**src/rtl/multicycle_pkg.sv**
```systemverilog
// Shared encodings for the multi-cycle MIPS-subset sequencer.
// Contents: the state encoding, the supported opcodes, the ALUOp/ALUSrcB/PCSource
// field encodings, the internal control bundle, and the DECODE dispatch helper.
package multicycle_pkg;

  typedef enum logic [3:0] {
    S_FETCH  = 4'd0,
    S_DECODE = 4'd1,
    S_MEMADR = 4'd2,
    S_MEMRD  = 4'd3,
    S_MEMWB  = 4'd4,
    S_MEMWR  = 4'd5,
    S_EXEC   = 4'd6,
    S_RWB    = 4'd7,
    S_BRANCH = 4'd8,
    S_JUMP   = 4'd9,
    S_IEXEC  = 4'd10,
    S_IWB    = 4'd11
  } state_t;

  localparam logic [5:0] OP_RTYPE  = 6'h00;
  localparam logic [5:0] OP_RTYPE2 = 6'h2A;
  localparam logic [5:0] OP_LW     = 6'h23;
  localparam logic [5:0] OP_SW     = 6'h2B;
  localparam logic [5:0] OP_BEQ    = 6'h04;
  localparam logic [5:0] OP_BNE    = 6'h05;
  localparam logic [5:0] OP_ADDI   = 6'h08;
  localparam logic [5:0] OP_LUI    = 6'h0F;
  localparam logic [5:0] OP_J      = 6'h02;

  localparam logic [1:0] ALUOP_FUNCT = 2'b00;
  localparam logic [1:0] ALUOP_SUB   = 2'b01;
  localparam logic [1:0] ALUOP_ADD   = 2'b10;

  localparam logic [1:0] SRCB_RT      = 2'b00;
  localparam logic [1:0] SRCB_FOUR    = 2'b01;
  localparam logic [1:0] SRCB_IMM     = 2'b10;
  localparam logic [1:0] SRCB_IMM_SH2 = 2'b11;

  localparam logic [1:0] PCSRC_ALU    = 2'b00;
  localparam logic [1:0] PCSRC_ALUOUT = 2'b01;
  localparam logic [1:0] PCSRC_JUMP   = 2'b10;

  typedef struct packed {
    logic       pc_write;
    logic       pc_write_cond;
    logic       branch_ne;
    logic       iord;
    logic       mem_read;
    logic       mem_write;
    logic       ir_write;
    logic       mem_to_reg;
    logic       reg_dst;
    logic       reg_write;
    logic       lui;
    logic       alu_src_a;
    logic [1:0] alu_src_b;
    logic [1:0] alu_op;
    logic [1:0] pc_source;
    logic       instr_done;
    logic       illegal;
  } ctrl_t;

  // State that DECODE dispatches to; S_FETCH marks an unsupported opcode.
  function automatic state_t decode_target(input logic [5:0] op);
    state_t nxt;
    case (op)
      OP_RTYPE, OP_RTYPE2: nxt = S_EXEC;
      OP_LW, OP_SW:        nxt = S_MEMADR;
      OP_BEQ, OP_BNE:      nxt = S_BRANCH;
      OP_ADDI, OP_LUI:     nxt = S_IEXEC;
      OP_J:                nxt = S_JUMP;
      default:             nxt = S_FETCH;
    endcase
    return nxt;
  endfunction

endpackage

```
**src/rtl/multicycle_control_if.sv**
```systemverilog
// Bus between the sequencer and the datapath.
// master: the sequencer (reads opcode/mem_ready, drives control + state).
// slave:  the datapath/memory side (drives opcode/mem_ready, reads controls).
interface multicycle_control_if;
  logic [5:0] opcode;
  logic       mem_ready;
  logic       PCWrite;
  logic       PCWriteCond;
  logic       BranchNE;
  logic       IorD;
  logic       MemRead;
  logic       MemWrite;
  logic       IRWrite;
  logic       MemtoReg;
  logic       RegDst;
  logic       RegWrite;
  logic       LUI;
  logic       ALUSrcA;
  logic [1:0] ALUSrcB;
  logic [1:0] ALUOp;
  logic [1:0] PCSource;
  logic       instr_done;
  logic       illegal;
  logic [3:0] state;

  modport master (
    input  opcode, mem_ready,
    output PCWrite, PCWriteCond, BranchNE, IorD, MemRead, MemWrite, IRWrite,
           MemtoReg, RegDst, RegWrite, LUI, ALUSrcA, ALUSrcB, ALUOp, PCSource,
           instr_done, illegal, state
  );

  modport slave (
    output opcode, mem_ready,
    input  PCWrite, PCWriteCond, BranchNE, IorD, MemRead, MemWrite, IRWrite,
           MemtoReg, RegDst, RegWrite, LUI, ALUSrcA, ALUSrcB, ALUOp, PCSource,
           instr_done, illegal, state
  );
endinterface

```
**src/rtl/mc_output_decode.sv**
```systemverilog
// Purely combinational control decode for the multi-cycle sequencer.
// Ports: state (current FSM state), opcode (IR[31:26]), mem_ready (memory
// handshake) -> ctrl (full control bundle). Anything not named for a state is 0.
module mc_output_decode
  import multicycle_pkg::*;
(
  input  state_t     state,
  input  logic [5:0] opcode,
  input  logic       mem_ready,
  output ctrl_t      ctrl
);

  // Per-state control outputs; FETCH and MEMWR are Mealy on mem_ready.
  always_comb begin
    ctrl = '0;
    case (state)
      S_FETCH: begin
        ctrl.mem_read  = 1'b1;
        ctrl.alu_src_b = SRCB_FOUR;
        ctrl.alu_op    = ALUOP_ADD;
        ctrl.pc_source = PCSRC_ALU;
        // IR and PC load only on the cycle the fetch actually completes.
        ctrl.ir_write  = mem_ready;
        ctrl.pc_write  = mem_ready;
      end
      S_DECODE: begin
        // Precompute the branch target while the opcode is dispatched.
        ctrl.alu_src_b = SRCB_IMM_SH2;
        ctrl.alu_op    = ALUOP_ADD;
        if (decode_target(opcode) == S_FETCH) begin
          ctrl.illegal    = 1'b1;
          ctrl.instr_done = 1'b1;
        end else begin
          ctrl.illegal    = 1'b0;
          ctrl.instr_done = 1'b0;
        end
      end
      S_EXEC: begin
        ctrl.alu_src_a = 1'b1;
        ctrl.alu_src_b = SRCB_RT;
        ctrl.alu_op    = ALUOP_FUNCT;
      end
      S_RWB: begin
        ctrl.reg_dst    = 1'b1;
        ctrl.reg_write  = 1'b1;
        ctrl.instr_done = 1'b1;
      end
      S_MEMADR: begin
        ctrl.alu_src_a = 1'b1;
        ctrl.alu_src_b = SRCB_IMM;
        ctrl.alu_op    = ALUOP_ADD;
      end
      S_MEMRD: begin
        ctrl.iord     = 1'b1;
        ctrl.mem_read = 1'b1;
      end
      S_MEMWB: begin
        ctrl.mem_to_reg = 1'b1;
        ctrl.reg_write  = 1'b1;
        ctrl.instr_done = 1'b1;
      end
      S_MEMWR: begin
        ctrl.iord       = 1'b1;
        ctrl.mem_write  = 1'b1;
        ctrl.instr_done = mem_ready;
      end
      S_BRANCH: begin
        ctrl.alu_src_a     = 1'b1;
        ctrl.alu_src_b     = SRCB_RT;
        ctrl.alu_op        = ALUOP_SUB;
        ctrl.pc_write_cond = 1'b1;
        ctrl.pc_source     = PCSRC_ALUOUT;
        ctrl.branch_ne     = (opcode == OP_BNE);
        ctrl.instr_done    = 1'b1;
      end
      S_JUMP: begin
        ctrl.pc_write   = 1'b1;
        ctrl.pc_source  = PCSRC_JUMP;
        ctrl.instr_done = 1'b1;
      end
      S_IEXEC: begin
        ctrl.alu_src_a = 1'b1;
        ctrl.alu_src_b = SRCB_IMM;
        ctrl.alu_op    = ALUOP_ADD;
      end
      S_IWB: begin
        ctrl.reg_write  = 1'b1;
        ctrl.lui        = (opcode == OP_LUI);
        ctrl.instr_done = 1'b1;
      end
      default: begin
        ctrl = '0;
      end
    endcase
  end

endmodule

```
**src/rtl/multicycle_control.sv**
```systemverilog
// Multi-cycle sequencer for the MIPS-subset datapath.
// Ports: clk, reset (synchronous, active-high), bus (master modport):
//   in  opcode, mem_ready; out datapath controls, instr_done, illegal, state.
// While reset is high every output, including state, is forced to 0.
module multicycle_control
  import multicycle_pkg::*;
(
  input logic                  clk,
  input logic                  reset,
  multicycle_control_if.master bus
);

  state_t state_r;
  state_t state_nxt_s;
  ctrl_t  ctrl_s;
  ctrl_t  ctrl_out_s;

  mc_output_decode u_output_decode (
    .state     (state_r),
    .opcode    (bus.opcode),
    .mem_ready (bus.mem_ready),
    .ctrl      (ctrl_s)
  );

  // State register; reset wins over any pending transition.
  always_ff @(posedge clk) begin
    if (reset) begin
      state_r <= S_FETCH;
    end else begin
      state_r <= state_nxt_s;
    end
  end

  // Next-state logic; mem_ready only matters in FETCH, MEMRD and MEMWR.
  always_comb begin
    state_nxt_s = state_r;
    case (state_r)
      S_FETCH: begin
        if (bus.mem_ready) state_nxt_s = S_DECODE;
        else               state_nxt_s = S_FETCH;
      end
      S_DECODE: state_nxt_s = decode_target(bus.opcode);
      S_EXEC:   state_nxt_s = S_RWB;
      S_MEMADR: begin
        if (bus.opcode == OP_SW) state_nxt_s = S_MEMWR;
        else                     state_nxt_s = S_MEMRD;
      end
      S_MEMRD: begin
        if (bus.mem_ready) state_nxt_s = S_MEMWB;
        else               state_nxt_s = S_MEMRD;
      end
      S_MEMWR: begin
        if (bus.mem_ready) state_nxt_s = S_FETCH;
        else               state_nxt_s = S_MEMWR;
      end
      S_IEXEC:  state_nxt_s = S_IWB;
      S_RWB, S_MEMWB, S_BRANCH, S_JUMP, S_IWB: state_nxt_s = S_FETCH;
      default:  state_nxt_s = S_FETCH;
    endcase
  end

  // Blank every control during reset so no write strobe escapes that cycle.
  always_comb begin
    if (reset) begin
      ctrl_out_s = '0;
    end else begin
      ctrl_out_s = ctrl_s;
    end
  end

  assign bus.PCWrite     = ctrl_out_s.pc_write;
  assign bus.PCWriteCond = ctrl_out_s.pc_write_cond;
  assign bus.BranchNE    = ctrl_out_s.branch_ne;
  assign bus.IorD        = ctrl_out_s.iord;
  assign bus.MemRead     = ctrl_out_s.mem_read;
  assign bus.MemWrite    = ctrl_out_s.mem_write;
  assign bus.IRWrite     = ctrl_out_s.ir_write;
  assign bus.MemtoReg    = ctrl_out_s.mem_to_reg;
  assign bus.RegDst      = ctrl_out_s.reg_dst;
  assign bus.RegWrite    = ctrl_out_s.reg_write;
  assign bus.LUI         = ctrl_out_s.lui;
  assign bus.ALUSrcA     = ctrl_out_s.alu_src_a;
  assign bus.ALUSrcB     = ctrl_out_s.alu_src_b;
  assign bus.ALUOp       = ctrl_out_s.alu_op;
  assign bus.PCSource    = ctrl_out_s.pc_source;
  assign bus.instr_done  = ctrl_out_s.instr_done;
  assign bus.illegal     = ctrl_out_s.illegal;
  assign bus.state       = reset ? 4'd0 : state_r;

endmodule

```
**src/flat_wrapper.sv**
```systemverilog
// flat-port wrapper written by rule: the top's interface ports become plain ports
module multicycle_control_flat import multicycle_pkg::*;
  (clk, reset, bus_opcode, bus_mem_ready, bus_PCWrite, bus_PCWriteCond, bus_BranchNE, bus_IorD, bus_MemRead, bus_MemWrite, bus_IRWrite, bus_MemtoReg, bus_RegDst, bus_RegWrite, bus_LUI, bus_ALUSrcA, bus_ALUSrcB, bus_ALUOp, bus_PCSource, bus_instr_done, bus_illegal, bus_state);
  multicycle_control_if bus_i ();
  input logic clk;
  input logic reset;
  input wire logic [$bits(bus_i.opcode)-1:0] bus_opcode;
  input wire logic [$bits(bus_i.mem_ready)-1:0] bus_mem_ready;
  output wire logic [$bits(bus_i.PCWrite)-1:0] bus_PCWrite;
  output wire logic [$bits(bus_i.PCWriteCond)-1:0] bus_PCWriteCond;
  output wire logic [$bits(bus_i.BranchNE)-1:0] bus_BranchNE;
  output wire logic [$bits(bus_i.IorD)-1:0] bus_IorD;
  output wire logic [$bits(bus_i.MemRead)-1:0] bus_MemRead;
  output wire logic [$bits(bus_i.MemWrite)-1:0] bus_MemWrite;
  output wire logic [$bits(bus_i.IRWrite)-1:0] bus_IRWrite;
  output wire logic [$bits(bus_i.MemtoReg)-1:0] bus_MemtoReg;
  output wire logic [$bits(bus_i.RegDst)-1:0] bus_RegDst;
  output wire logic [$bits(bus_i.RegWrite)-1:0] bus_RegWrite;
  output wire logic [$bits(bus_i.LUI)-1:0] bus_LUI;
  output wire logic [$bits(bus_i.ALUSrcA)-1:0] bus_ALUSrcA;
  output wire logic [$bits(bus_i.ALUSrcB)-1:0] bus_ALUSrcB;
  output wire logic [$bits(bus_i.ALUOp)-1:0] bus_ALUOp;
  output wire logic [$bits(bus_i.PCSource)-1:0] bus_PCSource;
  output wire logic [$bits(bus_i.instr_done)-1:0] bus_instr_done;
  output wire logic [$bits(bus_i.illegal)-1:0] bus_illegal;
  output wire logic [$bits(bus_i.state)-1:0] bus_state;
  assign bus_i.opcode = bus_opcode;
  assign bus_i.mem_ready = bus_mem_ready;
  assign bus_PCWrite = bus_i.PCWrite;
  assign bus_PCWriteCond = bus_i.PCWriteCond;
  assign bus_BranchNE = bus_i.BranchNE;
  assign bus_IorD = bus_i.IorD;
  assign bus_MemRead = bus_i.MemRead;
  assign bus_MemWrite = bus_i.MemWrite;
  assign bus_IRWrite = bus_i.IRWrite;
  assign bus_MemtoReg = bus_i.MemtoReg;
  assign bus_RegDst = bus_i.RegDst;
  assign bus_RegWrite = bus_i.RegWrite;
  assign bus_LUI = bus_i.LUI;
  assign bus_ALUSrcA = bus_i.ALUSrcA;
  assign bus_ALUSrcB = bus_i.ALUSrcB;
  assign bus_ALUOp = bus_i.ALUOp;
  assign bus_PCSource = bus_i.PCSource;
  assign bus_instr_done = bus_i.instr_done;
  assign bus_illegal = bus_i.illegal;
  assign bus_state = bus_i.state;
  multicycle_control u_core (.clk(clk), .reset(reset), .bus(bus_i));
endmodule
```
**config.mk**
```make
export PLATFORM = asap7
export DESIGN_NAME = multicycle_control_flat
export DESIGN_NICKNAME = d
export VERILOG_FILES = /design/src/rtl/multicycle_pkg.sv /design/src/rtl/multicycle_control_if.sv /design/src/rtl/mc_output_decode.sv /design/src/rtl/multicycle_control.sv /design/src/flat_wrapper.sv
export SDC_FILE = /design/constraint.sdc
export NUM_CORES = 1
export LEC_CHECK = 0
export ABC_AREA = 1
export BUFFER_PORTS_ARGS = -buffer_cell BUFx3_ASAP7_75t_R
export CORE_ASPECT_RATIO = 1.1
export CORE_MARGIN = 1.5
export CORE_UTILIZATION = 47
export CORNER = BC
export DETAILED_ROUTE_END_ITERATION = 8
export PLACE_DENSITY_LB_ADDON = 0.15
export SYNTH_ARGS = -nofsm -noshare
export SYNTH_HDL_FRONTEND = slang
export SYNTH_HIERARCHICAL = 1
export SYNTH_MINIMUM_KEEP_SIZE = 0
export SYNTH_SLANG_ARGS = --single-unit
export TNS_END_PERCENT = 100
```
**constraint.sdc**
```tcl
# times in ps, capacitances in fF
create_clock -name clk -period 495 [get_ports clk]
set_clock_uncertainty 5 [all_clocks]
set_input_delay 99 -clock clk [delete_from_list [all_inputs] [get_ports clk]]
set_output_delay 99 -clock clk [all_outputs]
set_load 3 [all_outputs]
```
[Word-level counts from Yosys, hierarchy flattened]
Cells that the tools add are included.
Widths: inputs -> output; s select.
Operators by class
  equality and inequality tests: 19
  mux-type cells: 25
  reduce and logical (&&, ||, !) cells: 13
Operator list (count)
  $pmux 4 s7: 1
  $mux 20: 1
  $pmux 4 s5: 1
  $eq 6x6->1 const B: 3
  $eq 4x3->1 const B: 4
  $eq 4x4->1 const B: 4
  $pmux 4 s4: 1
  $reduce_or 2->1: 7
  $eq 6x3->1 const B: 2
  $eq 6x4->1 const B: 2
  $mux 1: 11
  $mux 3: 3
  $eq 4x2->1 const B: 2
  $logic_not 4->1: 2
  $mux 4: 2
  $eq 6x2->1 const B: 1
  $logic_not 6->1: 1
  $reduce_or 5->1: 1
  $eq 4x1->1 const B: 1
  $mux 2: 2
  $pmux 2 s2: 1
  $reduce_or 4->1: 1
  $pmux 1 s3: 1
  $reduce_or 3->1: 1
  $pmux 1 s2: 1
Storage, ports and cells
  register bits: 4
  bits of input ports: 9
  output and inout port bits: 24
  logic and storage cells: 58

[Longest topological paths before layout]
Gate-level depths: netlist (run 1).
  depth in word-level cells: 8
  depth in mapped cells: 10
  mapped depth without buffers: 10

[Modules after synthesis]
The synthesis (run 1) kept the hierarchy.
Modules (own cells, without submodules)
  multicycle_control: instances 1, cells an instance 119, area an instance 10.964 µm², seq. area each 1.166 µm²
  mc_output_decode: instances 1, cells an instance 60, area an instance 5.686 µm², seq. area each 0.000 µm²

[Worst setup path before layout (run 1)]
Ideal clock, no wire load.
  path type: input to output
  start point: input port bus_opcode[4]
  end point: output port bus_instr_done
  data arrival time: 181.9 ps
  required time: 391.0 ps
  path slack: 209.1 ps
  stages: 7
  path buffers: 0
  cell sequence: NOR2x1 -> AND2x2 -> NAND2x1 -> NAND3x1 -> OAI21x1 -> INVx1 -> NOR2x1
RTL lines
  start: declaration: line flat_wrapper.sv:7  | input wire logic [$bits(bus_i.opcode)-1:0] bus_opcode;
  end: declaration: line flat_wrapper.sv:24  | output wire logic [$bits(bus_i.instr_done)-1:0] bus_instr_done;

==> key figures, run 1 <==
Pwr
  • Psw: 23.7 uW
  • Combinational fraction of design power: 0.525
  • Max VDD drop: 0.00115 V
  • Seq pwr share: 0.246
  • Leak: 0.0136 uW
  • P per Cell Area: 2680 nW/um^2
  • Clk pwr share: 0.229
  • Cell Int Power: approximately 32 uW
  • Switching Fraction: 0.428

Drt
  • Final WL: 307 um
  • Initial DRC Count: 23
  • Routed via count: between 1,000 and 1,500
  • Wirelength per Cell: 1.21 um
  • DRC: 0
  • 1st-pass router iterations: 2
  • Routed vias/inst: 5.30
  • Final ANT Viol Nets: 0

Synth
  • Top cells by area, synth: NOR2x1 (26%), INVx1 (10%), NAND2x1 (7.9%)
  • Top_reg_cell synth: DFFHQNx1
  • Syn_nets: around 190
  • Synth unique cells: 28
  • Yosys reg bits: 4
  • Cells after Synth: 179
  • Mapped Area: approximately 17 um^2
  • Avg Cell Area, Syn: between 0.09 and 0.1 um^2
  • Count leader, synth: NOR2x1
  • Synth top cells by count: NOR2x1 (50), INVx1 (39), NAND2x1 (15)
  • Async SR Flop Fraction: 0
  • Yosys top cell area share: 0.263
  • Yosys warnings: 34
  • Seq/Total Area, Yosys: 0.0701
  • Most area-hungry cell type in the Yosys netlist: NOR2x1

Cells and area
  • Area Growth Syn to Fin: 23.6%
  • Filler cell count: 236
  • Most flops, register: u_core/state_r
  • Finished Core Util: 0.617
  • Top Registers: u_core/state_r x4
  • Ratio of cells with drive above 1 in the final layout: 0.311
  • Fin cells: around 250
  • Ant diodes: 0
  • Total Nets Final: between 200 and 250
  • Max reg flops: 4

STA
  • Fin. Hold Viols: 0
  • Final Cycle Share: 0.648
  • Fmax: ~3.1 GHz
  • Min Tclk post-route: 321 ps
  • Rel. slew slack: 0.783
  • Worst-margin pin slew: 69.3 ps
  • Slew Viols, Final: 0
  • RSZ-0062 raised after global routing: no
  • Setup_tns: 0 ps
  • Final setup vio count: 0

Setup path
  • Delay-heaviest family, CP: simple AND/OR/NAND/NOR gates
  • WP data required: 391 ps
  • R2R cell count: 7
  • CP dominant cell by count: NOR2x1
  • R2r setup slk: 329 ps
  • RR Endpoint: u_core/state_r[1]$_SDFF_PP0_
  • Slowest CP cell: BUFx3
  • Arr. time, crit path: roughly 220 ps
  • Setup CP Type: input port to output port
  • Buffers and inverters on the worst path: 3
  • Crit path cell chain: BUFx3 > NOR2x1 > AND2x2 > NAND2x1 > NAND3x1 > NOR2x1 > INVx1 > NOR2x1 > BUFx3
  • Startpoint type of the worst setup path: input port
  • Crit Path Max Fanout: 6
  • Worst R2R Start: u_core/state_r[1]$_SDFF_PP0_
  • Crit. End Element: output port
  • CP peak stage delay: 18 ps

Worst hold path
  • Worst min path class: flip-flop to flip-flop
  • Hold endpoint: u_core/state_r[2]$_SDFF_PP0_
  • Worst Min Path Start: u_core/state_r[0]$_SDFF_PP0_
  • Hold Crit Depth: 4

Clock network
  • Worst-path clk slew: a little under 7 ps
  • CTS Sinks: 4
  • Clock buffer depth: 2
  • Hold Buf Count CTS: 0
  • Post-CTS Setup Inserts: 0
  • CTS HTree Levels: 1
  • TritonCTS buffer count: 3
  • TritonCTS clock tree: done
  • Post_cts resized: 0
  • Clock Latency Late Sink: 25 ps
  • Clock Tree Root: BUFx2

Die
  • Die width: 8.68 um
  • Rows: 22
  • Initial core utilization: 0.499
  • Die height: 9.24 um
  • Core ar.: approximately 33 um^2
  • Die footprint: 80.2 um^2
  • Io pins: 33

GRT
  • Vias in the first global route: 1,381
  • First-pass GRT wire length: 561 um
  • Total gr overflow: 0
  • Total GRT Usage: 0.0499
  • Largest net degree at the start of global routing: 26

Placement
  • Dpl cells: 250
  • # port buffers: 32
  • GP Congestion: 0.468
  • HPWL Detailed: around 280 um

Run status
  • Status: finished, final reports clean

Run
  • Max-Cap Viols: 0
## cell type report
| cell class | count | area, um^2 | share of cell area |
|---|---|---|---|
| Inverter | 47 | 2.36 | 0.115 |
| Clock buffer | 3 | 0.219 | 0.0106 |
| Multi-Input combinational cell | 123 | 12.8 | 0.620 |
| Tap cell | 44 | 1.28 | 0.0623 |
| Timing Repair Buffer | 32 | 2.80 | 0.136 |
| Sequential cell | 4 | 1.17 | 0.0567 |
## tightest hold or removal path, stage by stage (launching register included)
cell and delay, ps:
DFFHQNx1 48, OR4x1 16, NAND2x1 5, NOR2x1 7, AOI21x1 7
## layout by cell type, fill, tap and decap left out
master / Yosys / routed
NOR2x1: 50 / 50
INVx1: 39 / 39
BUFx3: 0 / 32
NAND2x1: 15 / 15
AOI21x1: 11 / 11
NAND2x2: 7 / 7
AND2x2: 5 / 5
NAND3x1: 5 / 5
OAI21x1: 5 / 5
AO21x1: 5 / 5
DFFHQNx1: 4 / 4
BUFx2: 5 / 3
INVx3: 3 / 3
INVx4: 3 / 3
NOR2x2: 3 / 3
NOR3x1: 2 / 2
AND4x1: 2 / 2
AO21x2: 2 / 2
OR4x1: 2 / 2
AND3x1: 2 / 2
INVx6: 1 / 1
OR2x2: 1 / 1
AOI211x1: 1 / 1
INVx2: 1 / 1
AND2x4: 1 / 1
AND3x4: 1 / 1
OA21x2: 1 / 1
AND4x2: 1 / 1
AO22x1: 1 / 1
## layer usage
metal	up-vias	routed length [um]	part of all wire	GRT usage
M5	0	16	0.052	0.0222
M1	593	-	-	-
M3	57	162	0.53	0.113
M6	0	0	0	0
M2	670	104	0.34	0.0925
M7	-	0	0	0
M4	21	23	0.075	0.0120
## kinds of logic after synthesis
family                 Yosys count  synth area share
AND/OR/NAND/NOR                 97             0.591
buffers and inverters           52             0.164
AO/OA/AOI/OAI                   26             0.175
flip-flops                       4            0.0701
## through the flow
| step | hold slack, ps | setup slack [ps] | power (uW) | instance area (um^2) |
|---|---|---|---|---|
| after global routing | 71.1 | 168 | 57.5 | 20.6 |
| after global placement | 69.3 | 176 | 42.7 | 20.4 |
| final | 69.0 | 174 | 55.3 | 20.6 |
| after floorplan | 65.6 | 209 | 35.1 | 16.7 |
| after detailed placement | 69.0 | 174 | 43.0 | 20.4 |
| after CTS | 69.2 | 174 | 55.6 | 20.6 |
## power groups by stage
stage                     clock (uW)  combinational [uW]  sequential [uW]
after floorplan                    0                21.3             13.8
after global placement             0                28.9             13.8
after detailed placement           0                29.2             13.8
after CTS                       12.8                29.3             13.6
after global routing            13.5                30.4             13.6
final                           12.7                29.0             13.6
## worst max path at each step
stage                        from        endpoint  slack [ps]  cells after the start
global placement    bus_opcode[4]     bus_illegal         176                      9
global route        bus_opcode[4]  bus_instr_done         168                      9
CTS                 bus_opcode[4]     bus_illegal         174                      9
detailed placement  bus_opcode[4]     bus_illegal         174                      9
floorplan           bus_opcode[4]  bus_instr_done         209                      7
finish              bus_opcode[4]     bus_illegal         174                      9
Note: power is estimated with default switching activity, not from simulation.
==> run 2: changes to the inputs <==
Clock period 495 ps to 270 ps, I/O delays scaled along.
==> key figures, run 2 (synthesized netlist as in run 1, its figures left out) <==
GRT
  • Largest net degree at the start of global routing: 26 (unchanged)
  • Vias in the first global route: 1,357 (was 1,381)
  • First-pass GRT wire length: 540 um (was 561 um)
  • Total gr overflow: 0 (unchanged)
  • Total GRT Usage: 0.0486 (was 0.0499)

STA
  • Final setup vio count: 0 (unchanged)
  • Final Cycle Share: 0.954
  • Fmax: 3.88 GHz
  • Worst Hold Slack: 57.2 ps (was 69.0 ps)
  • RSZ-0062 raised after global routing: no (unchanged)
  • Fin. Hold Viols: 0 (unchanged)
  • Slew Viols, Final: 0 (unchanged)
  • Worst-margin pin slew: 68.4 ps (was 69.3 ps)
  • Min Tclk post-route: around 260 ps
  • Rel. slew slack: 0.786 (was 0.783)
  • Setup_tns: 0 ps (unchanged)

Pwr
  • Leak: 0.0143 uW (was 0.0136 uW)
  • P per Cell Area: 4880 nW/um^2 (was 2680 nW/um^2)
  • Max VDD drop: 0.00204 V (was 0.00115 V)

Clock network
  • Clock buffer depth: 2 (unchanged)
  • Clock Latency Late Sink: 25 ps (about the same)
  • CTS HTree Levels: 1 (unchanged)
  • Clock Tree Root: BUFx2 (unchanged)
  • Hold Buf Count CTS: 0 (unchanged)
  • CTS Sinks: 4 (unchanged)
  • TritonCTS buffer count: 3 (unchanged)
  • TritonCTS clock tree: done (unchanged)
  • Worst-path clk slew: 7 ps (about the same)

Cells and area
  • Most flops, register: u_core/state_r (unchanged)
  • Most frequent cells in the layout: NOR2x1 (50), INVx1 (39), BUFx3 (36), NAND2x1 (15), AOI21x1 (11) (was NOR2x1 (50), INVx1 (39), BUFx3 (32), NAND2x1 (15), AOI21x1 (11))
  • Total Nets Final: 224 (was 220)
  • Most common cell after layout, fill and taps aside: NOR2x1 (unchanged)
  • Ratio of cells with drive above 1 in the final layout: 0.329 (was 0.311)
  • Ant diodes: 0 (unchanged)
  • Filler cell count: 222 (was 236)
  • Top Registers: u_core/state_r x4 (unchanged)
  • Area Growth Syn to Fin: 25.8% (was 23.6%)
  • Max reg flops: 4 (unchanged)

Drt
  • Final WL: 310 um (was 307 um)
  • 1st-pass router iterations: 2 (unchanged)
  • Wirelength per Cell: 1.21 um (about the same)
  • M3 WL post-DR: 167 um (was 162 um)
  • Routed via count: 1,316 (was 1,341)
  • Routed vias/inst: 5.12 (was 5.30)
  • M4 WL: 17 um (was 23 um)
  • Initial DRC Count: 18 (was 23)
  • Final ANT Viol Nets: 0 (unchanged)
  • Length of routed wiring on M2: 107 um (was 104 um)
  • DRC: 0 (unchanged)

Die
  • Die height: 9.24 um (unchanged)
  • Die footprint: 80.2 um^2 (unchanged)
  • Core ar.: 33.4 um^2 (unchanged)
  • Rows: 22 (unchanged)
  • Die width: 8.68 um (unchanged)
  • Initial core utilization: 0.499 (unchanged)
  • Io pins: 33 (unchanged)

Setup path
  • WP data required: 211 ps (was 391 ps)
  • R2R cell count: 6 (was 7)
  • Crit path launch: u_core/state_r[0]$_SDFF_PP0_ (was bus_opcode[4])
  • Crit. End Element: output port (unchanged)
  • Crit Path Max Fanout: 6 (unchanged)
  • Startpoint type of the worst setup path: flip-flop (was input port)
  • RR Endpoint: u_core/state_r[3]$_SDFF_PP0_ (was u_core/state_r[1]$_SDFF_PP0_)
  • Arr. time, crit path: 199 ps (was 217 ps)
  • Setup CP Type: flip-flop to output port (was input port to output port)
  • R2r setup slk: 114 ps (was 329 ps)
  • Worst R2R Start: u_core/state_r[1]$_SDFF_PP0_ (unchanged)

Placement
  • GP Congestion: 0.474 (was 0.468)
  • # port buffers: 32 (unchanged)
  • HPWL Detailed: 279 um (was 282 um)

Worst hold path
  • Hold Crit Depth: 4 (unchanged)
  • Worst Min Path Start: bus_opcode[2] (was u_core/state_r[0]$_SDFF_PP0_)
  • Hold endpoint: u_core/state_r[1]$_SDFF_PP0_ (was u_core/state_r[2]$_SDFF_PP0_)
  • Worst min path class: input port to flip-flop (was flip-flop to flip-flop)

Run
  • Max-Cap Viols: 0 (unchanged)

Run status
  • Status: finished, final reports clean (unchanged)
==> run 2: changes by cell type in the layout (fill, tap and decap cells not counted) <==
cell and delta:
DFFHQNx2 +1, BUFx3 +4, DFFHQNx1 -1
==> run 2: worst max path at each step <==
stage                     cells past startpoint        endpoint
after floorplan                               8     bus_illegal
after global placement                        9     bus_illegal
after detailed placement                      9     bus_illegal
after CTS                                     9     bus_illegal
after global routing                         11  bus_instr_done
final                                         9     bus_illegal
==> run 2: power by group <==
part	switching (uW)	internal, uW	total, uW
Clock	8.74	14.6	23.3
Sequential	0.966	23.6	24.5
Combinational	33.9	20.5	54.4
==> run 2: repair_timing <==
| action | in CTS | in global routing |
|---|---|---|
| gates resized for setup | 0 | 1 |
| setup buffers | 0 | 1 |
| endpoints found under the setup margin | 0 | 2 |
| endpoints found under the hold margin | 0 | 0 |
==> run 2: final cells by class <==
type	count	area, um^2	share of cell area
tap	44	1.28	0.0612
sequential	4	1.18	0.0564
inverter	47	2.36	0.113
multi-input combinational	123	12.8	0.609
clock buffer	3	0.219	0.0104
timing repair buffer	36	3.15	0.150
==> run 2: per-layer routing <==
layer	track usage	up-vias	part of all wire
M1	-	601	-
M5	0.0222	0	0.055
M6	0	0	0
M2	0.0920	648	0.35
M3	0.110	47	0.54
M4	0.00799	20	0.055
M7	0	-	0
==> run 2: worst max-delay path, cell delays in order, from the launching register on <==
cell and delay, ps:
DFFHQNx2 47, INVx3 16, INVx4 10, NOR2x1 16
AND2x4 20, NAND3x1 16, NOR2x1 11, INVx1 8
NOR2x1 7, BUFx3 18
==> run 2: stage by stage <==
stage	total power, uW	util	instance area [um^2]	cells	setup slack (ps)
2_1_floorplan	64.3	-	16.7	179	48.9
3_3_place_gp	78.4	0.618	20.6	253	31.8
3_5_place_dp	79.0	0.618	20.6	253	30.4
4_1_cts	102	0.625	20.8	256	2.59
5_1_grt	106	0.628	21.0	257	3.23
6_report	102	0.628	21.0	257	12.4
==> run 3: changes to the inputs <==
Settings changed: PLACE_DENSITY from default to 0.79, PLACE_DENSITY_LB_ADDON 0.15 to default, SLEW_MARGIN from default to 20.
==> key figures, run 3 (synthesized netlist as in run 1, its figures left out) <==
GRT
  • Total gr overflow: 0 (unchanged)
  • First-pass GRT wire length: 515 um (was 540 um)
  • Vias in the first global route: 1,262 (was 1,357)
  • Largest net degree at the start of global routing: 26 (unchanged)
  • Total GRT Usage: 0.0470 (was 0.0486)

Die
  • Initial core utilization: 0.499 (unchanged)
  • Rows: 22 (unchanged)
  • Io pins: 33 (unchanged)
  • Die footprint: 80.2 um^2 (unchanged)
  • Core ar.: 33.4 um^2 (unchanged)
  • Die width: 8.68 um (unchanged)
  • Die height: 9.24 um (unchanged)

Drt
  • Final ANT Viol Nets: 0 (unchanged)
  • 1st-pass router iterations: 2 (unchanged)
  • Length of routed wiring on M2: 113 um (was 107 um)
  • Final WL: 299 um (was 310 um)
  • M3 WL post-DR: 154 um (was 167 um)
  • M4 WL: 16 um (was 17 um)
  • Initial DRC Count: 1 (was 18)
  • Routed via count: 1,347 (was 1,316)
  • DRC: 0 (unchanged)
  • Routed vias/inst: 5.26 (was 5.12)
  • Wirelength per Cell: 1.17 um (was 1.21 um)

Setup path
  • Worst R2R Start: u_core/state_r[1]$_SDFF_PP0_ (unchanged)
  • Arr. time, crit path: 201 ps (was 199 ps)
  • RR Endpoint: u_core/state_r[3]$_SDFF_PP0_ (unchanged)
  • Setup CP Type: flip-flop to output port (unchanged)
  • WP data required: 211 ps (about the same)
  • R2R cell count: 6 (unchanged)
  • R2r setup slk: 115 ps (was 114 ps)
  • Crit Path Max Fanout: 6 (unchanged)
  • Crit. End Element: output port (unchanged)
  • Startpoint type of the worst setup path: flip-flop (unchanged)

Cells and area
  • Total Nets Final: 223 (was 224)
  • Ant diodes: 0 (unchanged)
  • Area Growth Syn to Fin: 25.4% (was 25.8%)
  • Register area: 1.18 um^2 (unchanged)
  • Finished Core Util: 0.626 (was 0.628)
  • Top Registers: u_core/state_r x4 (unchanged)
  • Most common cell after layout, fill and taps aside: NOR2x1 (unchanged)
  • Filler cell count: 221 (was 222)
  • Max reg flops: 4 (unchanged)
  • Most frequent cells in the layout: NOR2x1 (50), INVx1 (39), BUFx3 (35), NAND2x1 (15), AOI21x1 (11) (was NOR2x1 (50), INVx1 (39), BUFx3 (36), NAND2x1 (15), AOI21x1 (11))
  • Ratio of cells with drive above 1 in the final layout: 0.325 (was 0.329)
  • Multi-input logic area: 12.8 um^2 (unchanged)
  • Most flops, register: u_core/state_r (unchanged)

Clock network
  • Hold Buf Count CTS: 0 (unchanged)
  • CTS Sinks: 4 (unchanged)
  • TritonCTS clock tree: done (unchanged)
  • Clock Tree Root: BUFx2 (unchanged)
  • Clock Latency Late Sink: 26 ps (was 25 ps)
  • Clock buffer depth: 2 (unchanged)
  • Worst-path clk slew: 7 ps (about the same)
  • Post-CTS Setup Inserts: 0 (unchanged)
  • TritonCTS buffer count: 3 (unchanged)
  • CTS HTree Levels: 1 (unchanged)

Worst hold path
  • Worst Min Path Start: bus_opcode[2] (unchanged)
  • Worst min path class: input port to flip-flop (unchanged)
  • Hold Crit Depth: 4 (unchanged)
  • Hold endpoint: u_core/state_r[1]$_SDFF_PP0_ (unchanged)

Placement
  • HPWL Detailed: 267 um (was 279 um)
  • # port buffers: 32 (unchanged)
  • GP Congestion: 0.485 (was 0.474)

STA
  • Min Tclk post-route: 260 ps (was 258 ps)
  • Worst-margin pin slew: 69.5 ps (was 68.4 ps)
  • Final setup vio count: 0 (unchanged)
  • Setup_tns: 0 ps (unchanged)
  • Slew Viols, Final: 0 (unchanged)
  • Rel. slew slack: 0.783 (was 0.786)
  • Final Cycle Share: 0.964 (was 0.954)
  • Fmax: 3.84 GHz (was 3.88 GHz)
  • Fin. Hold Viols: 0 (unchanged)
  • RSZ-0062 raised after global routing: no (unchanged)

Run
  • Max-Cap Viols: 0 (unchanged)

Run status
  • Status: finished, final reports clean (unchanged)

Pwr
  • Max VDD drop: 0.00185 V (was 0.00204 V)
  • Leak: 0.0142 uW (was 0.0143 uW)
  • P per Cell Area: 4880 nW/um^2 (about the same)
run 3: changes by cell type in the layout (fill, tap and decap cells not counted):
cell / previous run / this run
BUFx3: 36 / 35
INVx3: 3 / 2
INVx4: 3 / 4
run 3: cell type report:
cell class,instances,area share
Sequential cell,4,0.0566
Multi-Input combinational cell,123,0.611
Clock buffer,3,0.0105
Inverter,47,0.114
Timing Repair Buffer,35,0.147
Tap cell,44,0.0615
run 3: how the worst max path moves through the flow:
stage / depth (start not counted) / start / endpoint / slack, ps
after global placement: 9 / u_core/state_r[0]$_SDFF_PP0_ / bus_illegal / 31
after CTS: 9 / u_core/state_r[0]$_SDFF_PP0_ / bus_illegal / 2
after floorplan: 8 / u_core/state_r[0]$_SDFF_PP0_ / bus_illegal / 49
final: 9 / u_core/state_r[0]$_SDFF_PP0_ / bus_illegal / 10
after global routing: 9 / u_core/state_r[0]$_SDFF_PP0_ / bus_illegal / 0.3
after detailed placement: 9 / u_core/state_r[0]$_SDFF_PP0_ / bus_illegal / 31
run 3: layer usage:
| layer | share of wire | global-route usage |
|---|---|---|
| M2 | 0.38 | 0.0885 |
| M4 | 0.054 | 0.0140 |
| M7 | 0 | 0 |
| M5 | 0.050 | 0.0182 |
| M6 | 0 | 0 |
| M3 | 0.52 | 0.105 |
run 3: stage by stage:
stage / setup WS (ps) / cell area [um^2] / total power [uW] / hold WS, ps / std cells
after floorplan: 48.9 / 16.7 / 64.3 / 61.5 / 179
after global routing: 0.293 / 20.9 / 106 / 56.8 / 256
final: 9.60 / 20.9 / 102 / 56.6 / 256
after detailed placement: 30.7 / 20.6 / 78.8 / 68.0 / 253
after global placement: 31.4 / 20.6 / 78.6 / 67.6 / 253
after CTS: 2.46 / 20.8 / 102 / 56.6 / 256
run 3: where the power goes:
group          total [uW]  internal [uW]  leakage [uW]  switching (uW)
logic                53.5           20.1        0.0133            33.4
clock network        23.6           14.6      0.000130            8.99
registers            24.8           23.6      0.000696            1.26
total                 102           58.2        0.0142            43.6
run 3: what timing repair did:
| item | 4_1_cts | 5_1_grt |
|---|---|---|
| setup endpoints to repair | 0 | 3 |
| endpoints found under the hold margin | 0 | 0 |
| resized for setup | 0 | 2 |
run 3: critical path, cell delays in order, from the launching register on:
cell	delay, ps
DFFHQNx2	51
INVx4	15
INVx4	10
NOR2x1	16
AND2x4	20
NAND3x1	16
NOR2x1	11
INVx1	8
NOR2x1	7
BUFx3	18
